The PDK used here is ASAP7 with modified .lib files: the timing, capacitance and power values were changed, while the .lef, .gds and wire RC files are unchanged. All results below are for the modified .lib, and differ from what the original PDK gives.

<file path="src/rtl/shift_serializer_pkg.sv">
// rtl/shift_serializer_pkg.sv - shared state encoding and width helper for the serializer
// Contents:
//   ser_state_e : FSM states; PARITY is only reachable when SHIFT_SERIALIZER_PARITY_EN is defined
//   cnt_w(dw)   : bit-counter width able to hold 0..dw
package shift_pkg;

    typedef enum logic [1:0] {
        IDLE   = 2'd0,
        SHIFT  = 2'd1,
        PARITY = 2'd2
    } ser_state_e;

    function automatic int cnt_w(input int dw);
        return $clog2(dw + 1);
    endfunction

endpackage

</file>
<file path="src/rtl/shift_serializer_if.sv">
// rtl/shift_serializer_if.sv - word handshake and serial output bundle of the serializer
// Signals:
//   in_valid/in_ready/in_data : parallel word handshake (producer -> serializer)
//   bit_en                    : bit-slot strobe from the bit-rate divider
//   sout/sout_valid           : serial bit and its live qualifier
//   sout_first/sout_last      : frame markers for the current bit
//   busy                      : a frame is in flight
// Modports: master = producer/observer side, slave = serializer side.
interface shift_serializer_if #(
    parameter int DW = 8
) ();

    logic          in_valid;
    logic          in_ready;
    logic [DW-1:0] in_data;
    logic          bit_en;
    logic          sout;
    logic          sout_valid;
    logic          sout_first;
    logic          sout_last;
    logic          busy;

    modport master (
        output in_valid,
        output in_data,
        output bit_en,
        input  in_ready,
        input  sout,
        input  sout_valid,
        input  sout_first,
        input  sout_last,
        input  busy
    );

    modport slave (
        input  in_valid,
        input  in_data,
        input  bit_en,
        output in_ready,
        output sout,
        output sout_valid,
        output sout_first,
        output sout_last,
        output busy
    );

endinterface

</file>
<file path="src/rtl/shift_serializer.sv">
// rtl/shift_serializer.sv - parallel-in, serial-out transmitter feeding the shift-register link
// Parameters:
//   DW        : word width (>= 2)
//   LSB_FIRST : 0 = MSB first (left shift), 1 = LSB first (right shift)
// Ports:
//   clk   : clock
//   rst_n : asynchronous active-low reset
//   bus   : shift_serializer_if.slave (word handshake in, serial bit + markers out)
// Optional build macro SHIFT_SERIALIZER_PARITY_EN appends an even-parity bit slot
// after the DW data bits; sout_last then marks only that parity bit.
module shift_serializer
    import shift_pkg::*;
#(
    parameter int DW        = 8,
    parameter int LSB_FIRST = 0
) (
    input  logic              clk,
    input  logic              rst_n,
    shift_serializer_if.slave bus
);

    localparam int CW = cnt_w(DW);
    localparam logic [CW-1:0] LAST_CNT = CW'(DW - 1);

    if (DW < 2) begin : g_dw_check
        $error("shift_serializer: DW must be >= 2");
    end

    ser_state_e    state_q, state_d;
    logic [DW-1:0] shreg_q, shreg_d;
    logic [CW-1:0] cnt_q,   cnt_d;
`ifdef SHIFT_SERIALIZER_PARITY_EN
    logic          parity_q, parity_d;
`endif

    logic accept;
    logic last_bit;

    always_ff @(posedge clk or negedge rst_n) begin
        if (!rst_n) begin
            state_q  <= IDLE;
            shreg_q  <= '0;
            cnt_q    <= '0;
`ifdef SHIFT_SERIALIZER_PARITY_EN
            parity_q <= 1'b0;
`endif
        end else begin
            state_q  <= state_d;
            shreg_q  <= shreg_d;
            cnt_q    <= cnt_d;
`ifdef SHIFT_SERIALIZER_PARITY_EN
            parity_q <= parity_d;
`endif
        end
    end

    always_comb begin
        state_d  = state_q;
        shreg_d  = shreg_q;
        cnt_d    = cnt_q;
`ifdef SHIFT_SERIALIZER_PARITY_EN
        parity_d = parity_q;
`endif

        last_bit = (state_q == SHIFT) && (cnt_q == LAST_CNT);

        // The final slot of a frame may hand over directly to the next word,
        // so ready looks at bit_en combinationally to keep frames gapless.
`ifdef SHIFT_SERIALIZER_PARITY_EN
        bus.in_ready = (state_q == IDLE) || ((state_q == PARITY) && bus.bit_en);
`else
        bus.in_ready = (state_q == IDLE) || (last_bit && bus.bit_en);
`endif
        accept = bus.in_valid && bus.in_ready;

        unique case (state_q)
            IDLE: begin
                state_d = IDLE;
            end
            SHIFT: begin
                if (bus.bit_en) begin
                    if (LSB_FIRST != 0) begin
                        shreg_d = {1'b0, shreg_q[DW-1:1]};
                    end else begin
                        shreg_d = {shreg_q[DW-2:0], 1'b0};
                    end
                    cnt_d = cnt_q + 1'b1;
                    if (last_bit) begin
`ifdef SHIFT_SERIALIZER_PARITY_EN
                        state_d = PARITY;
`else
                        state_d = IDLE;
`endif
                    end
                end
            end
`ifdef SHIFT_SERIALIZER_PARITY_EN
            PARITY: begin
                if (bus.bit_en) begin
                    state_d = IDLE;
                end
            end
`endif
            default: begin
                state_d = IDLE;
            end
        endcase

        // A load overrides the end-of-frame transition on the same edge.
        if (accept) begin
            state_d  = SHIFT;
            shreg_d  = bus.in_data;
            cnt_d    = '0;
`ifdef SHIFT_SERIALIZER_PARITY_EN
            parity_d = ^bus.in_data;
`endif
        end
    end

    always_comb begin
        bus.busy       = (state_q != IDLE);
        bus.sout_valid = (state_q != IDLE);
        bus.sout_first = (state_q != IDLE) && (cnt_q == '0);
`ifdef SHIFT_SERIALIZER_PARITY_EN
        bus.sout_last  = (state_q == PARITY);
`else
        bus.sout_last  = (state_q == SHIFT) && (cnt_q == LAST_CNT);
`endif
        bus.sout = 1'b0;
        if (state_q == SHIFT) begin
            bus.sout = (LSB_FIRST != 0) ? shreg_q[0] : shreg_q[DW-1];
        end
`ifdef SHIFT_SERIALIZER_PARITY_EN
        else if (state_q == PARITY) begin
            bus.sout = parity_q;
        end
`endif
    end

endmodule

</file>
<file path="src/flat_wrapper.sv">
// flat-port wrapper written by rule: the top's interface ports become plain ports
module shift_serializer_flat import shift_pkg::*;
#(
    parameter int DW        = 8,
    parameter int LSB_FIRST = 0
)
  (clk, rst_n, bus_in_valid, bus_in_data, bus_bit_en, bus_in_ready, bus_sout, bus_sout_valid, bus_sout_first, bus_sout_last, bus_busy);
  shift_serializer_if #(.DW(DW)) bus_i ();
  input  logic clk;
  input  logic rst_n;
  input wire logic [$bits(bus_i.in_valid)-1:0] bus_in_valid;
  input wire logic [$bits(bus_i.in_data)-1:0] bus_in_data;
  input wire logic [$bits(bus_i.bit_en)-1:0] bus_bit_en;
  output wire logic [$bits(bus_i.in_ready)-1:0] bus_in_ready;
  output wire logic [$bits(bus_i.sout)-1:0] bus_sout;
  output wire logic [$bits(bus_i.sout_valid)-1:0] bus_sout_valid;
  output wire logic [$bits(bus_i.sout_first)-1:0] bus_sout_first;
  output wire logic [$bits(bus_i.sout_last)-1:0] bus_sout_last;
  output wire logic [$bits(bus_i.busy)-1:0] bus_busy;
  assign bus_i.in_valid = bus_in_valid;
  assign bus_i.in_data = bus_in_data;
  assign bus_i.bit_en = bus_bit_en;
  assign bus_in_ready = bus_i.in_ready;
  assign bus_sout = bus_i.sout;
  assign bus_sout_valid = bus_i.sout_valid;
  assign bus_sout_first = bus_i.sout_first;
  assign bus_sout_last = bus_i.sout_last;
  assign bus_busy = bus_i.busy;
  shift_serializer #(.DW(DW), .LSB_FIRST(LSB_FIRST)) u_core (.clk(clk), .rst_n(rst_n), .bus(bus_i));
endmodule
</file>
<file path="config.mk">
export PLATFORM = asap7
export DESIGN_NAME = shift_serializer_flat
export DESIGN_NICKNAME = d
export VERILOG_FILES = /design/src/rtl/shift_serializer_pkg.sv /design/src/rtl/shift_serializer_if.sv /design/src/rtl/shift_serializer.sv /design/src/flat_wrapper.sv
export SDC_FILE = /design/constraint.sdc
export NUM_CORES = 1
export LEC_CHECK = 0
export BUFFER_PORTS_ARGS = -buffer_cell BUFx2_ASAP7_75t_R
export CELL_PAD_IN_SITES_DETAIL_PLACEMENT = 0
export CELL_PAD_IN_SITES_GLOBAL_PLACEMENT = 1
export CORE_MARGIN = 2
export CORE_UTILIZATION = 30
export CORNER = WC
export DETAILED_ROUTE_END_ITERATION = 7
export HOLD_SLACK_MARGIN = 8.0
export PLACE_DENSITY = 0.57
export SYNTH_ARGS = -nofsm -noshare
export SYNTH_HDL_FRONTEND = slang
export SYNTH_SLANG_ARGS = --single-unit
export WC_NLDM_LIB_FILES = /design/modified/asap7sc7p5t_AO_RVT_SS_nldm_211120.lib /design/modified/asap7sc7p5t_INVBUF_RVT_SS_nldm_220122.lib /design/modified/asap7sc7p5t_OA_RVT_SS_nldm_211120.lib /design/modified/asap7sc7p5t_SIMPLE_RVT_SS_nldm_211120.lib /design/modified/asap7sc7p5t_SEQ_RVT_SS_nldm_220123.lib
</file>
<file path="constraint.sdc">
# times in ps, capacitances in fF
create_clock -name clk -period 750 [get_ports clk]
set_clock_uncertainty 20 [all_clocks]
set_input_delay 75 -clock clk [delete_from_list [all_inputs] [get_ports clk]]
set_output_delay 75 -clock clk [all_outputs]
set_load 10 [all_outputs]
</file>
<file path="asap7_excerpts/config.mk">
# From asap7/config.mk (excerpt)
# A value set with ?= is a default, which the design's own settings replace.
export DONT_USE_CELLS          = *x1p*_ASAP7* *xp*_ASAP7*
export DONT_USE_CELLS          += SDF* ICG*
export IO_PLACER_H             ?= M4
export IO_PLACER_V             ?= M5
export MIN_ROUTING_LAYER       ?= M2
export MIN_CLK_ROUTING_LAYER   ?= M4
export MAX_ROUTING_LAYER       ?= M7
</file>
<file path="asap7_excerpts/tech.lef">
# From asap7/lef/asap7_tech_1x_201209.lef (excerpt)
LAYER M1
  TYPE ROUTING ;
  DIRECTION VERTICAL ;
  PITCH 0.036 ;
  WIDTH 0.018 ;
END M1
LAYER M2
  TYPE ROUTING ;
  DIRECTION HORIZONTAL ;
  WIDTH 0.018 ;
  PITCH 0.045 0.036 ;
END M2
LAYER M3
  TYPE ROUTING ;
  DIRECTION VERTICAL ;
  PITCH 0.036 ;
  WIDTH 0.018 ;
END M3
LAYER M4
  TYPE ROUTING ;
  DIRECTION HORIZONTAL ;
  PITCH 0.048 ;
  WIDTH 0.024 ;
END M4
LAYER M5
  TYPE ROUTING ;
  DIRECTION VERTICAL ;
  PITCH 0.048 ;
  WIDTH 0.024 ;
END M5
LAYER M6
  TYPE ROUTING ;
  DIRECTION HORIZONTAL ;
  PITCH 0.064 ;
  WIDTH 0.032 ;
END M6
LAYER M7
  TYPE ROUTING ;
  DIRECTION VERTICAL ;
  PITCH 0.064 ;
  WIDTH 0.032 ;
  TYPE ROUTING ;
  DIRECTION VERTICAL ;
END M7
# From asap7/lef/asap7sc7p5t_28_R_1x_220121a.lef (excerpt)
SITE asap7sc7p5t
  CLASS CORE ;
  SIZE 0.054 BY 0.270 ;
END asap7sc7p5t
</file>
<file path="asap7_excerpts/setRC.tcl">
# From asap7/setRC.tcl (excerpt)
# Resistance in kohm and capacitance in fF, per um of wire. Final timing uses extracted values instead.
set_layer_rc -layer M2 -resistance 4.62311E-02 -capacitance 1.84542E-01
set_layer_rc -layer M3 -resistance 3.63251E-02 -capacitance 1.53955E-01
set_layer_rc -layer M4 -resistance 2.03083E-02 -capacitance 1.89434E-01
set_layer_rc -layer M5 -resistance 1.93005E-02 -capacitance 1.71593E-01
set_layer_rc -layer M6 -resistance 1.18619E-02 -capacitance 1.76146E-01
set_layer_rc -layer M7 -resistance 1.25311E-02 -capacitance 1.47030E-01
set_wire_rc -signal -resistance 3.23151E-02 -capacitance 1.73323E-01
set_wire_rc -clock -resistance 5.13971E-02 -capacitance 1.44549E-01
</file>
<file path="asap7_excerpts/modified/cells.lib">
/* modified .lib (not the original values) */
/* An excerpt, not the whole library; the values are the modified ones that the flow read. It holds,
   for a selection of cell families, the type with the most instances after synthesis. Some cells of
   the worst setup path after layout are included. Delay tables are given for some arcs of that
   path, cut to the rows and columns near its slews and loads. Further tables are examples, with
   their first few index points only. Units and nominal conditions, the same in each file, are given
   once. Everything else is left out. */
/* /design/modified/asap7sc7p5t_AO_RVT_SS_nldm_211120.lib (modified) */
library (asap7sc7p5t_AO_RVT_SS_nldm_211120) {
  delay_model : table_lookup;
  capacitive_load_unit (1,ff);
  leakage_power_unit : "1pW";
  time_unit : "1ps";
  voltage_unit : "1V";
  nom_voltage : 0.63;
  lu_table_template (delay_template_7x7_x1) {
    variable_1 : input_net_transition;
    variable_2 : total_output_net_capacitance;
  }
  power_lut_template (power_template_7x7_x1) {
    variable_1 : input_transition_time;
    variable_2 : total_output_net_capacitance;
  }
  cell (AOI22x1_ASAP7_75t_R) {
    area : 0.1458;
    leakage_power () {
      value : 1179.62;
    }
    pin (Y) {
      direction : output;
      function : "(!A1 * !B1) + (!A1 * !B2) + (!A2 * !B1) + (!A2 * !B2)";
      max_capacitance : 46.08;
      timing () {
        related_pin : "A1";
        timing_sense : negative_unate;
        timing_type : combinational;
        cell_rise (delay_template_7x7_x1) {
          index_1 ("5, 10");
          index_2 ("0.72, 1.44");
          values ( \
            "16.9287, 21.4793", \
            "18.4294, 22.8894" \
          );
        }
      }
      internal_power () {
        related_pin : "B2";
        when : "(!A1 * !A2 * B1)";
        rise_power (power_template_7x7_x1) {
          index_1 ("5, 10, 20");
          index_2 ("0.72, 1.44, 2.88");
          values ( \
            "0.402843, 0.40548, 0.407657", \
            "0.397264, 0.400771, 0.404973", \
            "0.390335, 0.394209, 0.399396" \
          );
        }
      }
    }
    pin (A1) {
      direction : input;
      capacitance : 1.01729;
      rise_capacitance : 1.01729;
      fall_capacitance : 1.0038;
    }
    pin (A2) {
      direction : input;
      capacitance : 1.15575;
      rise_capacitance : 1.15575;
      fall_capacitance : 1.15529;
    }
    pin (B1) {
      direction : input;
      capacitance : 0.928162;
      rise_capacitance : 0.928162;
      fall_capacitance : 0.925198;
    }
    pin (B2) {
      direction : input;
      capacitance : 1.0695;
      rise_capacitance : 1.0596;
      fall_capacitance : 1.0695;
    }
  }
}
/* /design/modified/asap7sc7p5t_INVBUF_RVT_SS_nldm_220122.lib (modified) */
library (asap7sc7p5t_INVBUF_RVT_SS_nldm_211120) {
  lu_table_template (delay_template_7x7_x1) {
    variable_1 : input_net_transition;
    variable_2 : total_output_net_capacitance;
  }
  cell (BUFx2_ASAP7_75t_R) {
    area : 0.0729;
    pin (Y) {
      direction : output;
      function : "A";
      max_capacitance : 92.16;
      timing () {
        related_pin : "A";
        timing_sense : positive_unate;
        timing_type : combinational;
        cell_rise (delay_template_7x7_x1) {
          index_1 ("5, 10, 20, 40");
          index_2 ("5.76, 11.52");
          values ( \
            "27.1621, 40.0527", \
            "28.4189, 41.3658", \
            "30.9395, 43.8357", \
            "35.6553, 48.4936" \
          );
        }
      }
    }
    pin (A) {
      direction : input;
      capacitance : 0.4052;
      rise_capacitance : 0.4052;
      fall_capacitance : 0.4051;
    }
  }
  cell (BUFx6f_ASAP7_75t_R) {
    area : 0.1458;
    leakage_power () {
      value : 4695.9;
    }
    pin (Y) {
      direction : output;
      function : "A";
      max_capacitance : 184.32;
    }
    pin (A) {
      direction : input;
      capacitance : 0.895392;
      rise_capacitance : 0.895392;
      fall_capacitance : 0.894416;
    }
  }
  cell (INVx1_ASAP7_75t_R) {
    area : 0.04374;
    leakage_power () {
      value : 332.364;
    }
    pin (Y) {
      direction : output;
      function : "!A";
      max_capacitance : 46.08;
      timing () {
        related_pin : "A";
        timing_sense : negative_unate;
        timing_type : combinational;
        cell_rise (delay_template_7x7_x1) {
          index_1 ("10, 20, 40");
          index_2 ("0.72, 1.44");
          values ( \
            "9.71556, 13.6328", \
            "12.6243, 16.6239", \
            "16.7392, 22.2657" \
          );
        }
      }
    }
    pin (A) {
      direction : input;
      capacitance : 0.671369;
      rise_capacitance : 0.671369;
      fall_capacitance : 0.67061;
    }
  }
}
/* /design/modified/asap7sc7p5t_OA_RVT_SS_nldm_211120.lib (modified) */
library (asap7sc7p5t_OA_RVT_SS_nldm_211120) {
  lu_table_template (delay_template_7x7_x1) {
    variable_1 : input_net_transition;
    variable_2 : total_output_net_capacitance;
  }
  power_lut_template (power_template_7x7_x1) {
    variable_1 : input_transition_time;
    variable_2 : total_output_net_capacitance;
  }
  cell (OA21x2_ASAP7_75t_R) {
    area : 0.10206;
    leakage_power () {
      value : 1372.62;
    }
    pin (Y) {
      direction : output;
      function : "(A1 * B) + (A2 * B)";
      max_capacitance : 92.16;
      timing () {
        related_pin : "A1";
        timing_sense : positive_unate;
        timing_type : combinational;
        cell_rise (delay_template_7x7_x1) {
          index_1 ("5, 10");
          index_2 ("1.44, 2.88, 5.76");
          values ( \
            "22.044, 26.2796, 33.6724", \
            "23.1617, 27.4032, 34.7984" \
          );
        }
      }
      internal_power () {
        related_pin : "B";
        when : "(!A1 * A2)";
        rise_power (power_template_7x7_x1) {
          index_1 ("5, 10");
          index_2 ("1.44, 2.88, 5.76");
          values ( \
            "0.163808, 0.171004, 0.177709", \
            "0.161516, 0.168459, 0.175279" \
          );
        }
      }
    }
    pin (A1) {
      direction : input;
      capacitance : 0.466835;
      rise_capacitance : 0.462581;
      fall_capacitance : 0.466835;
    }
    pin (A2) {
      direction : input;
      capacitance : 0.494061;
      rise_capacitance : 0.494061;
      fall_capacitance : 0.493352;
    }
    pin (B) {
      direction : input;
      capacitance : 0.483763;
      rise_capacitance : 0.483763;
      fall_capacitance : 0.478248;
    }
  }
}
/* /design/modified/asap7sc7p5t_SIMPLE_RVT_SS_nldm_211120.lib (modified) */
library (asap7sc7p5t_SIMPLE_RVT_SS_nldm_211120) {
  lu_table_template (delay_template_7x7_x1) {
    variable_1 : input_net_transition;
    variable_2 : total_output_net_capacitance;
  }
  cell (AND2x2_ASAP7_75t_R) {
    area : 0.08748;
    leakage_power () {
      value : 1219.57;
    }
    pin (Y) {
      direction : output;
      function : "(A * B)";
      max_capacitance : 92.16;
      timing () {
        related_pin : "A";
        timing_sense : positive_unate;
        timing_type : combinational;
        cell_rise (delay_template_7x7_x1) {
          index_1 ("5, 10");
          index_2 ("1.44, 2.88, 5.76");
          values ( \
            "23.5152, 28.2303, 36.5349", \
            "24.7002, 29.413, 37.7234" \
          );
        }
      }
    }
    pin (A) {
      direction : input;
      capacitance : 0.344572;
      rise_capacitance : 0.344572;
      fall_capacitance : 0.336609;
    }
    pin (B) {
      direction : input;
      capacitance : 0.377599;
      rise_capacitance : 0.377214;
      fall_capacitance : 0.377599;
    }
  }
  cell (NAND2x1_ASAP7_75t_R) {
    area : 0.08748;
    leakage_power () {
      value : 795.522;
    }
    pin (Y) {
      direction : output;
      function : "(!A) + (!B)";
      max_capacitance : 46.08;
      timing () {
        related_pin : "A";
        timing_sense : negative_unate;
        timing_type : combinational;
        cell_rise (delay_template_7x7_x1) {
          index_1 ("5, 10");
          index_2 ("0.72, 1.44, 2.88");
          values ( \
            "9.35964, 12.3275, 18.138", \
            "10.3877, 13.381, 19.2157" \
          );
        }
      }
    }
    pin (A) {
      direction : input;
      capacitance : 1.02664;
      rise_capacitance : 1.02664;
      fall_capacitance : 0.990586;
    }
    pin (B) {
      direction : input;
      capacitance : 1.02613;
      rise_capacitance : 1.02603;
      fall_capacitance : 1.02613;
    }
  }
  cell (NOR3x1_ASAP7_75t_R) {
    area : 0.16038;
    leakage_power () {
      value : 735.481;
    }
    pin (Y) {
      direction : output;
      function : "(!A * !B * !C)";
      max_capacitance : 46.08;
      timing () {
        related_pin : "A";
        timing_sense : negative_unate;
        timing_type : combinational;
        cell_rise (delay_template_7x7_x1) {
          index_1 ("5, 10");
          index_2 ("0.72, 1.44");
          values ( \
            "13.7573, 18.5245", \
            "14.8124, 19.6312" \
          );
        }
      }
    }
    pin (A) {
      direction : input;
      capacitance : 1.40978;
      rise_capacitance : 1.40978;
      fall_capacitance : 1.40442;
    }
    pin (B) {
      direction : input;
      capacitance : 1.36657;
      rise_capacitance : 1.3256;
      fall_capacitance : 1.36657;
    }
    pin (C) {
      direction : input;
      capacitance : 1.31514;
      rise_capacitance : 1.26614;
      fall_capacitance : 1.31514;
    }
  }
  cell (OR3x1_ASAP7_75t_R) {
    area : 0.08748;
    leakage_power () {
      value : 721.044;
    }
    pin (Y) {
      direction : output;
      function : "(A) + (B) + (C)";
      max_capacitance : 46.08;
      timing () {
        related_pin : "A";
        timing_sense : positive_unate;
        timing_type : combinational;
        cell_fall (delay_template_7x7_x1) {
          index_1 ("40, 80, 160");
          index_2 ("0.72, 1.44, 2.88");
          values ( \
            "45.8442, 51.0054, 59.4895", \
            "54.6961, 60.2924, 68.9686", \
            "67.0012, 72.571, 81.4921" \
          );
        }
      }
      timing () {
        related_pin : "C";
        timing_sense : positive_unate;
        timing_type : combinational;
        cell_fall (delay_template_7x7_x1) {
          index_1 ("20, 40");
          index_2 ("0.72, 1.44");
          values ( \
            "43.5124, 48.7022", \
            "46.9638, 52.1473" \
          );
        }
      }
    }
    pin (A) {
      direction : input;
      capacitance : 0.450327;
      rise_capacitance : 0.450327;
      fall_capacitance : 0.44972;
    }
    pin (B) {
      direction : input;
      capacitance : 0.41894;
      rise_capacitance : 0.413533;
      fall_capacitance : 0.41894;
    }
    pin (C) {
      direction : input;
      capacitance : 0.419368;
      rise_capacitance : 0.412042;
      fall_capacitance : 0.419368;
    }
  }
  cell (TIEHIx1_ASAP7_75t_R) {
    area : 0.04374;
    leakage_power () {
      value : 0.710968;
    }
    pin (H) {
      direction : output;
      function : "1";
    }
  }
}
/* /design/modified/asap7sc7p5t_SEQ_RVT_SS_nldm_220123.lib (modified) */
library (asap7sc7p5t_SEQ_RVT_SS_nldm_220123) {
  lu_table_template (delay_template_7x7) {
    variable_1 : input_net_transition;
    variable_2 : total_output_net_capacitance;
  }
  power_lut_template (passive_power_template_7x1) {
    variable_1 : input_transition_time;
  }
  cell (DFFASRHQNx1_ASAP7_75t_R) {
    area : 0.37908;
    leakage_power () {
      value : 3243.56;
    }
    pin (QN) {
      direction : output;
      function : "IQN";
      max_capacitance : 46.08;
      timing () {
        related_pin : "CLK";
        timing_sense : non_unate;
        timing_type : rising_edge;
        cell_fall (delay_template_7x7) {
          index_1 ("20, 40");
          index_2 ("1.44, 2.88, 5.76");
          values ( \
            "95.2297, 109.433, 129.978", \
            "102.134, 116.347, 136.878" \
          );
        }
      }
    }
    pin (CLK) {
      direction : input;
      capacitance : 0.338506;
      rise_capacitance : 0.338506;
      fall_capacitance : 0.338049;
      internal_power () {
        when : "(!D * !RESETN * !SETN * !QN)";
        rise_power (passive_power_template_7x1) {
          index_1 ("5, 10");
          values ( \
            "0.373592, 0.370825" \
          );
        }
      }
    }
    pin (D) {
      direction : input;
      capacitance : 0.411693;
      rise_capacitance : 0.411693;
      fall_capacitance : 0.406921;
    }
    pin (RESETN) {
      direction : input;
      capacitance : 0.54914;
      rise_capacitance : 0.54914;
      fall_capacitance : 0.546831;
    }
    pin (SETN) {
      direction : input;
      capacitance : 0.8006;
      rise_capacitance : 0.8006;
      fall_capacitance : 0.800202;
    }
    ff (IQN,IQNN) {
      clear : "!SETN";
      clocked_on : "CLK";
      next_state : "!D";
      preset : "!RESETN";
    }
  }
}
</file>
The following results are with the modified .lib, not the original.
# [Cells and area after synthesis, for the excerpt's cell types]
[synth_cell_usage] cell="DFFASRHQNx1" count=13 total_area_um2=4.928
[synth_cell_usage] cell="OA21x2" count=9 total_area_um2=0.919
[synth_cell_usage] cell="NAND2x1" count=9 total_area_um2=0.787
[synth_cell_usage] cell="AOI22x1" count=7 total_area_um2=1.021
[synth_cell_usage] cell="INVx1" count=7 total_area_um2=0.306
[synth_cell_usage] cell="OR3x1" count=5 total_area_um2=0.437
[synth_cell_usage] cell="BUFx6f" count=3 total_area_um2=0.437
[synth_cell_usage] cell="AND2x2" count=3 total_area_um2=0.262
[synth_cell_usage] cell="BUFx2" count=2 total_area_um2=0.146
[synth_cell_usage] cell="NOR3x1" count=1 total_area_um2=0.160
[synth_cell_usage] cell="TIEHIx1" count=1 total_area_um2=0.044
[synth_cell_usage] cell="types not in the excerpt (15)" count=19 total_area_um2=2.114
[synth_cell_usage] cell="all cells" count=79 total_area_um2=11.562

# [Worst setup path after layout, arc by arc]
# With extracted wires. A load is pins plus wire; the timer also models wire resistance, so a delay can differ from the table's value at that load.
[layout_path_start] path_kind="reg2out" launch_clk_at_ps=39.2
[layout_path_arcs] cell="DFFASRHQNx1" pins="CLK->QN" edge_in_out="rise->fall" input_wire_delay_ps=0.0 input_slew_ps=24.0 fanout=7 output_load_fF=5.21 cell_delay_ps=127.3 out_arrival_ps=166.5
[layout_path_arcs] cell="OR3x1" pins="A->Y" edge_in_out="fall->fall" input_wire_delay_ps=0.3 input_slew_ps=84.9 fanout=2 output_load_fF=1.10 cell_delay_ps=58.4 out_arrival_ps=225.1
[layout_path_arcs] cell="OR3x1" pins="C->Y" edge_in_out="fall->fall" input_wire_delay_ps=0.1 input_slew_ps=23.0 fanout=1 output_load_fF=0.71 cell_delay_ps=43.9 out_arrival_ps=269.2
[layout_path_arcs] cell="INVx1" pins="A->Y" edge_in_out="fall->rise" input_wire_delay_ps=0.0 input_slew_ps=19.4 fanout=1 output_load_fF=0.46 cell_delay_ps=11.0 out_arrival_ps=280.2
[layout_path_arcs] cell="BUFx2" pins="A->Y" edge_in_out="rise->rise" input_wire_delay_ps=0.0 input_slew_ps=11.0 fanout=1 output_load_fF=10.22 cell_delay_ps=38.0 out_arrival_ps=318.3
[layout_capture] arrival_ps=319.4 t_required_ps=655.0 slack_ps=335.6

The following results are with the modified .lib, not the original.
==> impl_metrics.py <==
metrics = {
    "run_status": {
        "outcome": "completed",
    },
    "floorplanning": {
        "fp.dieArea_sq_um": 104,
        "design.core.area_sq_um": 36.6,
        "fp.dieW_microns": 10.2,
        "io_pins": 18,
        "std_cell_rows": 22,
        "floorplan.initialDensity": 0.316,
        "die_h_microns": 10.2,
    },
    "final_layout": {
        "area_growth_syn_to_layout_pct": 20.4,
        "post_route_cells_drive_above_1_share": 0.362,
        "layout.area.seq_sq_um": 4.93,
        "insertedDiodeCount": 0,
        "area_of_the_multi_input_gates_sq_um": 5.18,
        "post_layout_nonfiller_instances": 149,
        "nFillCells": 207,
        "finish.net_count": 118,
    },
    "global_routing": {
        "grt_overflow_total": 0,
        "grt_pass1_vias": 764,
        "grt_start_max_net_pins": 19,
        "grt_pass1_wl_microns": 359,
        "track_usage": 0.0276,
    },
    "pwr": {
        "vdd_drop_max_mv": 1.51,
        "leakage_uw": 0.0828,
        "p_total_uw": 101,
        "power.density_mw_per_mm2": 7260,
    },
    "placed_design": {
        "buffer_ports.inserted": 17,
        "detailed_placer_s_ending_hpwl_microns": 169,
        "place_congestion": 0.480,
        "pre_cts_ws_ps": 335,
        "place.detailed.instances": 144,
    },
    "drt": {
        "route.antenna.remaining_nets": 0,
        "route.detailed.drc": 0,
        "drt-initial-drc-count": 8,
        "avgRoutedWirePerCell_microns": 1.52,
        "routed_wl_microns": 226,
        "avgViaCountPerCell": 5.32,
        "detail_route.wirelength.m2_microns": 93,
        "detailed_routing_iteration_count_for_the_pre_antenna_repair_pass": 2,
        "dr.max_layer_used": "M5",
        "m3RoutedLength_microns": 100,
        "m4RoutedLength_microns": 21,
        "via_count": 793,
    },
    "worst_setup_path": {
        "timing.rr.start": "u_core.cnt_q[0]$_DFFE_PN0P_",
        "worst-r2r-cell-count": 4,
        "worst_path_most_repeated_cell": "OR3x1_ASAP7_75t_R",
        "endpoint_kind": "primary output",
        "regToRegEndpoint": "u_core.cnt_q[1]$_DFFE_PN0P_",
        "crit_chain": "OR3x1 > OR3x1 > INVx1 > BUFx2",
        "criticalPathCategory": "flop to primary output",
        "required_ps": 655,
        "reg_to_reg_setup_timing_slack_ps": 342,
        "timing.critical_path.slowest_cell_delay_ps": 127,
        "nature_of_the_critical_path_startpoint": "flop",
        "timing.critical_path.slowest_stage_cell": "DFFASRHQNx1_ASAP7_75t_R",
        "cp_data_arrival_time_ps": 319,
        "worstPathMaxFanout": 7,
    },
    "synth": {
        "ys_types": 26,
        "yosysWarningCount": 1,
        "syn_avg_cell_area_sq_um": 0.146,
        "synth_sequential_area_ratio": 0.426,
        "netlist_top_cells_area": "DFFASRHQNx1_ASAP7_75t_R (43%), AOI22x1_ASAP7_75t_R (8.8%), OA21x2_ASAP7_75t_R (7.9%)",
        "yosys_most_used_dff": "DFFASRHQNx1_ASAP7_75t_R",
        "synth.ff_latch_count": 13,
        "synth_top_cell_area_share": 0.426,
        "synth_cells": 79,
        "yosysTopAreaCell": "DFFASRHQNx1_ASAP7_75t_R",
        "post_synth_instance_area_sq_um": 11.6,
        "async_reset_ff_frac": 1.00,
    },
    "cts": {
        "cts_made_buffers": 3,
        "cts_sink_cnt": 13,
        "clock_tree_root_buffer_cell": "BUFx2_ASAP7_75t_R",
        "post-cts-setup-buffer-count": 0,
        "max-clock-path-buffers": 2,
        "clock_slew_at_the_register_clock_pins_of_the_worst_setup_and_hold_paths_ps": 24,
        "h-tree-depth": 1,
        "clock_tree_from_tritoncts": "done",
        "worst_skew_pair.late_latency_ps": 39,
        "cts-resized-gates": 0,
        "ctsHoldBuffers": 1,
    },
    "hold_path": {
        "timing.hold.worst.class": "primary input to async pin",
    },
    "sta": {
        "final_slew_viol_count": 0,
        "max-slew-margin-rel": 0.308,
        "hold_violations": 0,
        "worst-slew-pin-transition_ps": 221,
        "timing.final.ws_setup_ps": 336,
        "setup_repair_after_global_routing_missed_its_margin": "no",
        "post-route-min-period_ps": 414,
        "max_clock_freq_mhz": 2410,
        "setup_viol": 0,
        "final_min_period_over_clock_period": 0.552,
        "tns_ps": 0,
    },
    "flow_run": {
        "drv.max_cap_violation_count": 0,
    },
}
[kinds of logic (layout without fill, tap and decap cells)]
group                  after synthesis  in the layout  synth area share
AO/OA/AOI/OAI                       25             25             0.255
AND/OR/NAND/NOR                     24             24             0.193
buffers and inverters               16             30             0.122
flip-flops                          13             13             0.426
other                                1             13           0.00378
[worst max-delay path, delay by kind of cell (launching register included)]
family	cells	cell delay (ps)
buf+inv	2	49
flops	1	127
simple gates	2	102
[power breakdown]
| group | internal, uW | switching, uW |
|---|---|---|
| Clock | 5.25 | 4.61 |
| Combinational | 19.7 | 19.7 |
| Sequential | 44.4 | 7.28 |
[state kept, by name, indices dropped and copies added, names as in the netlist]
register and flops:
u_core.cnt_q 4, u_core.shreg_q 8, u_core.state_q 1
[metal layers]
| metal | up-vias | track usage |
|---|---|---|
| M4 | 11 | 0.0163 |
| M7 | - | 0 |
| M3 | 27 | 0.0504 |
| M6 | 0 | 0 |
| M2 | 448 | 0.0576 |
| M1 | 307 | - |
| M5 | 0 | 0.0110 |
[worst max path at each step]
stage	startpoint	endpoint	slack [ps]
floorplan	u_core.cnt_q[2]$_DFFE_PN0P_	bus_sout_last	397
global placement	u_core.cnt_q[0]$_DFFE_PN0P_	u_core.cnt_q[1]$_DFFE_PN0P_	340
detailed placement	u_core.cnt_q[0]$_DFFE_PN0P_	u_core.cnt_q[1]$_DFFE_PN0P_	335
CTS	u_core.cnt_q[0]$_DFFE_PN0P_	bus_sout_last	335
global route	u_core.cnt_q[0]$_DFFE_PN0P_	u_core.cnt_q[1]$_DFFE_PN0P_	321
finish	u_core.cnt_q[0]$_DFFE_PN0P_	bus_sout_last	336
[layout by cell type, fill, tap and decap left out]
cell type	netlist	layout
BUFx2_ASAP7_75t_R	2	22
DFFASRHQNx1_ASAP7_75t_R	13	13
TIEHIx1_ASAP7_75t_R	1	13
OA21x2_ASAP7_75t_R	9	9
NAND2x1_ASAP7_75t_R	9	9
INVx1_ASAP7_75t_R	7	7
AOI22x1_ASAP7_75t_R	7	7
OR3x1_ASAP7_75t_R	5	5
AND2x2_ASAP7_75t_R	3	3
OAI21x1_ASAP7_75t_R	3	3
AO21x1_ASAP7_75t_R	2	2
OR4x1_ASAP7_75t_R	2	2
INVx2_ASAP7_75t_R	1	1
NOR3x1_ASAP7_75t_R	1	1
AND5x1_ASAP7_75t_R	1	1
NOR2x1_ASAP7_75t_R	1	1
AOI21x1_ASAP7_75t_R	1	1
AO32x1_ASAP7_75t_R	1	1
AO22x2_ASAP7_75t_R	1	1
OR2x2_ASAP7_75t_R	1	1
AND3x1_ASAP7_75t_R	1	1
AO21x2_ASAP7_75t_R	1	1
[layout make-up]
class / count / share of cell area
Sequential cell: 13 / 0.354
Multi-Input combinational cell: 49 / 0.372
Tie cell: 13 / 0.0408
Tap cell: 44 / 0.0921
Inverter: 8 / 0.0262
Timing Repair Buffer: 18 / 0.0942
Clock buffer: 4 / 0.0209
[cells in the mapped netlist, types with 2 or more instances]
library cell and instances:
DFFASRHQNx1_ASAP7_75t_R 13, AOI22x1_ASAP7_75t_R 7, OR3x1_ASAP7_75t_R 5, AND2x2_ASAP7_75t_R 3
BUFx2_ASAP7_75t_R 2, OA21x2_ASAP7_75t_R 9, INVx1_ASAP7_75t_R 7, NAND2x1_ASAP7_75t_R 9
BUFx6f_ASAP7_75t_R 3, AO21x1_ASAP7_75t_R 2, OR4x1_ASAP7_75t_R 2, OAI21x1_ASAP7_75t_R 3
[stage by stage]
stage / cell area [sq um] / hold slack (ps) / util
floorplan: 12.1 / 26.8 / -
global placement: 13.6 / 53.9 / 0.371
detailed placement: 13.6 / 54.1 / 0.371
CTS: 13.9 / 20.8 / 0.381
global route: 13.9 / 20.1 / 0.381
finish: 13.9 / 20.5 / 0.381
No activity file was read; power rests on OpenSTA's default activity.
